$ cat src/rtl/loop_stream_tx.sv
// loop_stream_tx: 8N1 serial transmitter that drains the cyclic loop buffer one byte per frame.
module loop_stream_tx #(
  parameter int CLKS_PER_BIT = 868,
  parameter int IDLE_GAP     = 0
) (
  input  logic        clk,
  input  logic        rst,
  input  logic        enable,
  input  logic [7:0]  buf_data,
  input  logic        buf_valid,
  output logic        buf_read_en,
  output logic        tx,
  output logic        busy,
  output logic        frame_done,
  output logic [15:0] frame_count
);
  localparam int BW = (CLKS_PER_BIT > 1) ? $clog2(CLKS_PER_BIT) : 1;
  localparam logic [BW-1:0] BAUD_LAST = BW'(CLKS_PER_BIT - 1);
  localparam logic [15:0] GAP_LAST = 16'(IDLE_GAP - 1);
  typedef enum logic [2:0] {IDLE, START, DATA, STOP, GAP} state_t;
  state_t state_q, state_d;
  logic [BW-1:0] baud_q, baud_d;
  logic [2:0] bit_q, bit_d;
  logic [15:0] gap_q, gap_d, cnt_q, cnt_d;
  logic [7:0] shift_q, shift_d;
  logic tx_q, tx_d, rd_q, rd_d, done_q, done_d;
  logic baud_end;
  assign baud_end = baud_q == BAUD_LAST;
  always_comb begin
    state_d = state_q;
    bit_d   = bit_q;
    gap_d   = gap_q;
    shift_d = shift_q;
    tx_d    = tx_q;
    rd_d    = 1'b0;
    done_d  = 1'b0;
    cnt_d   = cnt_q;
    baud_d  = (state_q inside {START, DATA, STOP}) && !baud_end ? baud_q + 1'b1 : '0;
    case (state_q)
      IDLE: begin
        tx_d = 1'b1;
        if (enable && buf_valid) begin
          shift_d = buf_data;
          rd_d    = 1'b1;
          tx_d    = 1'b0;
          bit_d   = '0;
          state_d = START;
        end
      end
      START: if (baud_end) begin
        tx_d    = shift_q[0];
        shift_d = shift_q >> 1;
        state_d = DATA;
      end
      DATA: if (baud_end) begin
        bit_d   = bit_q + 3'd1;
        tx_d    = (bit_q == 3'd7) ? 1'b1 : shift_q[0];
        shift_d = shift_q >> 1;
        state_d = (bit_q == 3'd7) ? STOP : DATA;
      end
      STOP: if (baud_end) begin
        done_d  = 1'b1;
        cnt_d   = cnt_q + 16'd1;
        gap_d   = '0;
        state_d = (IDLE_GAP > 0) ? GAP : IDLE;
      end
      GAP: begin
        gap_d   = gap_q + 16'd1;
        state_d = (gap_q == GAP_LAST) ? IDLE : GAP;
      end
      default: state_d = IDLE;
    endcase
  end
  always_ff @(posedge clk or posedge rst) begin
    if (rst) begin
      state_q <= IDLE;
      baud_q  <= '0;
      bit_q   <= '0;
      gap_q   <= '0;
      shift_q <= '0;
      tx_q    <= 1'b1;
      rd_q    <= 1'b0;
      done_q  <= 1'b0;
      cnt_q   <= '0;
    end else begin
      state_q <= state_d;
      baud_q  <= baud_d;
      bit_q   <= bit_d;
      gap_q   <= gap_d;
      shift_q <= shift_d;
      tx_q    <= tx_d;
      rd_q    <= rd_d;
      done_q  <= done_d;
      cnt_q   <= cnt_d;
    end
  end
  assign tx          = tx_q;
  assign buf_read_en = rd_q;
  assign frame_done  = done_q;
  assign frame_count = cnt_q;
  assign busy        = state_q != IDLE;
endmodule
$ cat config.mk
export PLATFORM = ihp-sg13g2
export DESIGN_NAME = loop_stream_tx
export DESIGN_NICKNAME = d
export VERILOG_FILES = /design/src/rtl/loop_stream_tx.sv
export SDC_FILE = /design/constraint.sdc
export NUM_CORES = 1
export LEC_CHECK = 0
export BUFFER_PORTS_ARGS = -buffer_cell sg13g2_buf_4
export CAP_MARGIN = 30
export CELL_PAD_IN_SITES_DETAIL_PLACEMENT = 0
export CELL_PAD_IN_SITES_GLOBAL_PLACEMENT = 2
export CORE_MARGIN = 25
export CORE_UTILIZATION = 40
export DETAILED_ROUTE_END_ITERATION = 8
export HOLD_SLACK_MARGIN = 0.15
export MAX_ROUTING_LAYER = Metal4
export PLACE_DENSITY = 0.92
export RECOVER_POWER = 50
export SLEW_MARGIN = 30
export SYNTH_ARGS = -nofsm -noshare
export SYNTH_HDL_FRONTEND = slang
export SYNTH_SLANG_ARGS = --single-unit
$ cat constraint.sdc
create_clock -name clk -period 1.5 [get_ports clk]
set_clock_uncertainty 0.05 [all_clocks]
set_input_delay 0 -clock clk [delete_from_list [all_inputs] [get_ports clk]]
set_output_delay 0 -clock clk [all_outputs]
set_load 0.01 [all_outputs]
# After elaboration in Yosys (flattened, before gate mapping)
# Index checks and enable logic that the tools add are counted.
# Widths: inputs -> output; s select.
[classes]
addsub = 4
n_eq_ne = 12
n_mux = 25
reduce_logical = 17
[ops]
columns = ["op", "count"]
rows = [
  ["$add 16x1->16 const B", 2],
  ["$pmux 16 s2", 1],
  ["$mux 3", 7],
  ["$eq 16x16->1 const B", 1],
  ["$mux 16", 1],
  ["$mux 8", 2],
  ["$pmux 8 s2", 1],
  ["$pmux 3 s5", 1],
  ["$add 10x1->10 const B", 1],
  ["$eq 10x10->1 const B", 1],
  ["$mux 10", 1],
  ["$mux 1", 9],
  ["$reduce_and 3->1", 3],
  ["$reduce_bool 3->1", 3],
  ["$ne 2x2->1 const B", 4],
  ["$eq 3x2->1 const B", 2],
  ["$eq 3x3->1 const B", 2],
  ["$pmux 3 s2", 1],
  ["$reduce_bool 2->1", 3],
  ["$reduce_and 2->1", 2],
  ["$reduce_and 4->1", 1],
  ["$add 3x1->3 const B", 1],
  ["$eq 3x1->1 const B", 1],
  ["$logic_not 3->1", 1],
  ["5 further kinds", 6],
]
[word_totals]
regBits = 59
wordCells = 67

# Logic depth before layout (Yosys ltp)
[logic_depth]
ltp_word = 4
ltp_mapped = 9
depth_no_buf = 6

# Worst setup path before layout
# No wires, ideal clock.
[synth_timing]
path_kind = "register to register"
start = "reg baud_q[0]"
end = "reg cnt_q[9] (netlist: frame_count[9])"
t_arrival_ns = 1.075
setup_slack_ns = 0.252
path_stages_with_launch = 8
synth_period_minus_slack_ns = 1.248
path_cell_list = "dfrbpq_1 -> and4_1 -> and4_1 -> buf_2 -> and4_1 -> buf_8 -> nand4_1 -> xnor2_1"
[synth_via]
elab_chain_cells = 2
[synth_lines]
columns = ["element", "line", "text"]
rows = [
  ["start: declaration", "22", "logic [BW-1:0] baud_q, baud_d;"],
  ["start signal: assignment", "87", "baud_q <= baud_d;"],
  ["$eq 10x10->1", "28", "assign baud_end = baud_q == BAUD_LAST;"],
  ["$reduce_and 2->1 (no line)", "n/a", ""],
  ["end signal: assignment", "94", "cnt_q <= cnt_d;"],
  ["end: declaration", "24", "logic [15:0] gap_q, gap_d, cnt_q, cnt_d;"],
]
# No other way between the ends.
# A chain may end at the register's enable or synchronous reset.

# Worst setup path in the final report
[layout_timing]
start = "reg baud_q[8]"
end = "reg bit_q[2]"
[layout_via]
elab_chain_cells = 3
[layout_lines]
columns = ["element", "line", "text"]
rows = [
  ["$eq 10x10->1", "28", ""],
  ["$ne 2x2->1 (no line)", "n/a", ""],
  ["$reduce_and 3->1 (no line)", "n/a", ""],
  ["end signal: assignment", "88", "bit_q <= bit_d;"],
  ["end: declaration", "23", "logic [2:0] bit_q, bit_d;"],
]
# No other way between the ends.

==> qor.txt <==
Crit Path Category: flop to flop
Detailed Routing Iterations Pass 1: 4
post-synthesis sequential area ratio: 55.8%
post-synthesis sequential element count: 59
WL Metal4: 13 um
initial antenna violation count: 0
Worst Max-Slew Pin Slew: 0.253 ns
global-route wire length before repair: 13300 um
Routed Antenna Nets: 0
# DRC: 0
Skew-Pair Late Insertion Delay: 0.33 ns
total CTS buffers: 17
die width: 164 um
Final HPWL DP: 5920 um
RSZ-0062 raised after global routing: false
via count: 2094
fin nets: 373
Top FF cell, synth: dfrbpq_1
CP max FO: 7
Slew headroom: 89.9%
synthesized area: 0.00518 sq mm
Final Hold Fails: 0
core area: 0.0124 sq mm
Slew Viols, Final: 0
Crit. End Element: flop
Clock Path Buffers: 2
port bufs: 31
Max Cap Viol: 0
die area: 0.0268 sq mm
leakage: 420 nW
Sum Neg Setup Slack: 0 ns
share of cells above drive strength 1: 8.79%
Die Y-Extent: 164 um
ANT cells: 0
worst min-delay path category: primary input to flop
Initial Util: 41.7%
Metal2 wire length: 4140 um
worst vdd ir: 6.92 mV
Final Worst Setup Slack: 0.130 ns
failing checks: max-fanout violations
H-tree levels: 4
Yosys cell types: 29
Setup WS pre-CTS: 0.139 ns
fin crit share: 91.3%
vias in the first global route: 2248
Layout area overhead: 18.9%
Worst Path Arrival: 1.53 ns
clk root buf: buf_4
Final Wtd Congestion: 0.657
Final min period: 1.37 ns
max-fanout violation count: 1
Post-Synthesis Cells: 287
Sink Count: 59
power per cell area: 671 mW/mm^2
Mapped Nets: 299
Worst Path Required: 1.66 ns
Tap Cells: 0
warnings from Yosys: 1
status: complete, but fails checks
syn_area_per_cell: 18.1 sq um
Detailed Route WL: 7940 um
Critical Path Source Type: flop
GRT Util Overall: 6.16%
Final setup viols: 0
Initial DRC Count: 75
CTS tree: built
fillcell total: 728
highest clock rate: 0.730 GHz
CTS resizes: 0
pin count of the biggest net entering global routing: 17
clock slew at reported path FFs: 0.03 ns
Remaining Overflow, GRT: 0
vias per std cell: 5.75
routed len/inst: 21.8 um
row cnt: 29
io pins: 32
WL Metal3: 3780 um
[worst max-delay path: stages (launching register included)]
cell,delay [ns]
dfrbpq_1,0.21
and4_1,0.17
and4_1,0.21
buf_1,0.16
buf_1,0.15
nand4_1,0.13
a21oi_1,0.09
a21o_1,0.08
[layer usage]
| metal | global-route usage, % | up-vias | share of wire (%) |
|---|---|---|---|
| Metal5 | - | - | 0 |
| Metal4 | 0 | 0 | 0.16 |
| Metal3 | 7.48 | 8 | 48 |
| Metal2 | 10.6 | 927 | 52 |
| Metal1 | - | 1159 | - |
[what timing repair did]
| item | 4_1_cts | 5_1_grt |
|---|---|---|
| endpoints found under the hold margin | 30 | 0 |
| endpoints found under the setup margin | 0 | 0 |
| hold buffers | 11 | 0 |
| setup buffers | 0 | 0 |
[stage by stage]
stage	util (%)	area (sq um)	instances	hold WS (ns)	total power, mW
after floorplan	-	5180	287	0.0748	2.74
after global placement	45.6	5670	331	0.144	2.89
after detailed placement	45.6	5670	331	0.164	2.90
after CTS	50.5	6270	364	0.194	4.18
after global routing	49.6	6160	364	0.192	4.32
final	49.6	6160	364	0.210	4.13
[final cells by class]
type / instances / area, sq um / area share [%]
Sequential cell: 59 / 2890 / 46.9
Multi-Input combinational cell: 203 / 2060 / 33.5
Timing Repair Buffer: 68 / 719 / 11.7
Clock buffer: 17 / 392 / 6.36
Inverter: 12 / 70.8 / 1.15
Clock inverter: 5 / 27.2 / 0.442
[power by group]
part | total, mW | internal [mW] | switching [mW]
registers | 2.42 | 2.35 | 0.0674
clock network | 1.25 | 0.812 | 0.440
logic | 0.461 | 0.207 | 0.253
[cells in the final DEF (no fill, tap or decap)]
cell type	count
dlygate4sd2_1	6
and3_1	4
nor4_2	1
nor2b_1	1
xor2_1	12
a21o_1	1
nand4_1	9
nand3_1	12
nor4_1	1
nor3_1	6
and2_1	13
buf_2	1
buf_8	16
and4_1	8
a22oi_1	2
inv_4	1
or2_1	2
xnor2_1	23
or3_1	1
nor2b_2	1
buf_4	12
o21ai_1	17
a21oi_1	14
dfrbpq_1	59
nand2b_1	4
mux2_1	5
nor2_1	36
nand2_1	30
inv_1	16
dlygate4sd3_1	11
buf_1	39
[worst paths after layout]
kind | slack (ns) | endpoint | from | cells after the start
max reg2reg | 0.13 | bit_q[2] | baud_q[8] | 7
max | 0.13 | bit_q[2] | baud_q[8] | 7
min in group asynchronous | 0.39 | frame_done | rst | 3
max in group asynchronous | 0.47 | frame_count[12] | rst | 5
min reg2reg | 0.23 | frame_count[15] | frame_count[15] | 1
min | 0.21 | shift_q[7] | buf_data[7] | 4
[synth_stat cells (2+ instances only)]
cell type  instances  share of area [%]
dfrbpq_1          59                 56
nor2_1            35                4.9
nand2_1           30                4.2
xnor2_1           23                6.4
o21ai_1           17                3.0
a21oi_1           14                2.5
and2_1            13                2.3
nand3_1           12                2.1
xor2_1            12                3.4
inv_1             11                1.2
nand4_1            9                1.9
and4_1             8                2.2
buf_2              7                1.2
nor3_1             6                1.1
mux2_1             5                1.8
and3_1             4               0.98
nand2b_1           4               0.70
buf_1              3               0.42
buf_8              3                1.4
a22oi_1            2               0.42
or2_1              2               0.35
[registers in the layout, summed over array words and instances (netlist names)]
name / flops
frame_done: 1
frame_count: 16
state_q: 3
shift_q: 8
gap_q: 16
buf_read_en: 1
tx: 1
bit_q: 3
baud_q: 10
[kinds of logic after synthesis]
family,Yosys count,share of synthesized area (%)
mux,5,1.75
compound gates,34,6.09
flops,59,55.8
xor+xnor,35,9.80
buf+inv,25,4.38
simple gates,129,22.2
(Power assumes the default switching activity.)
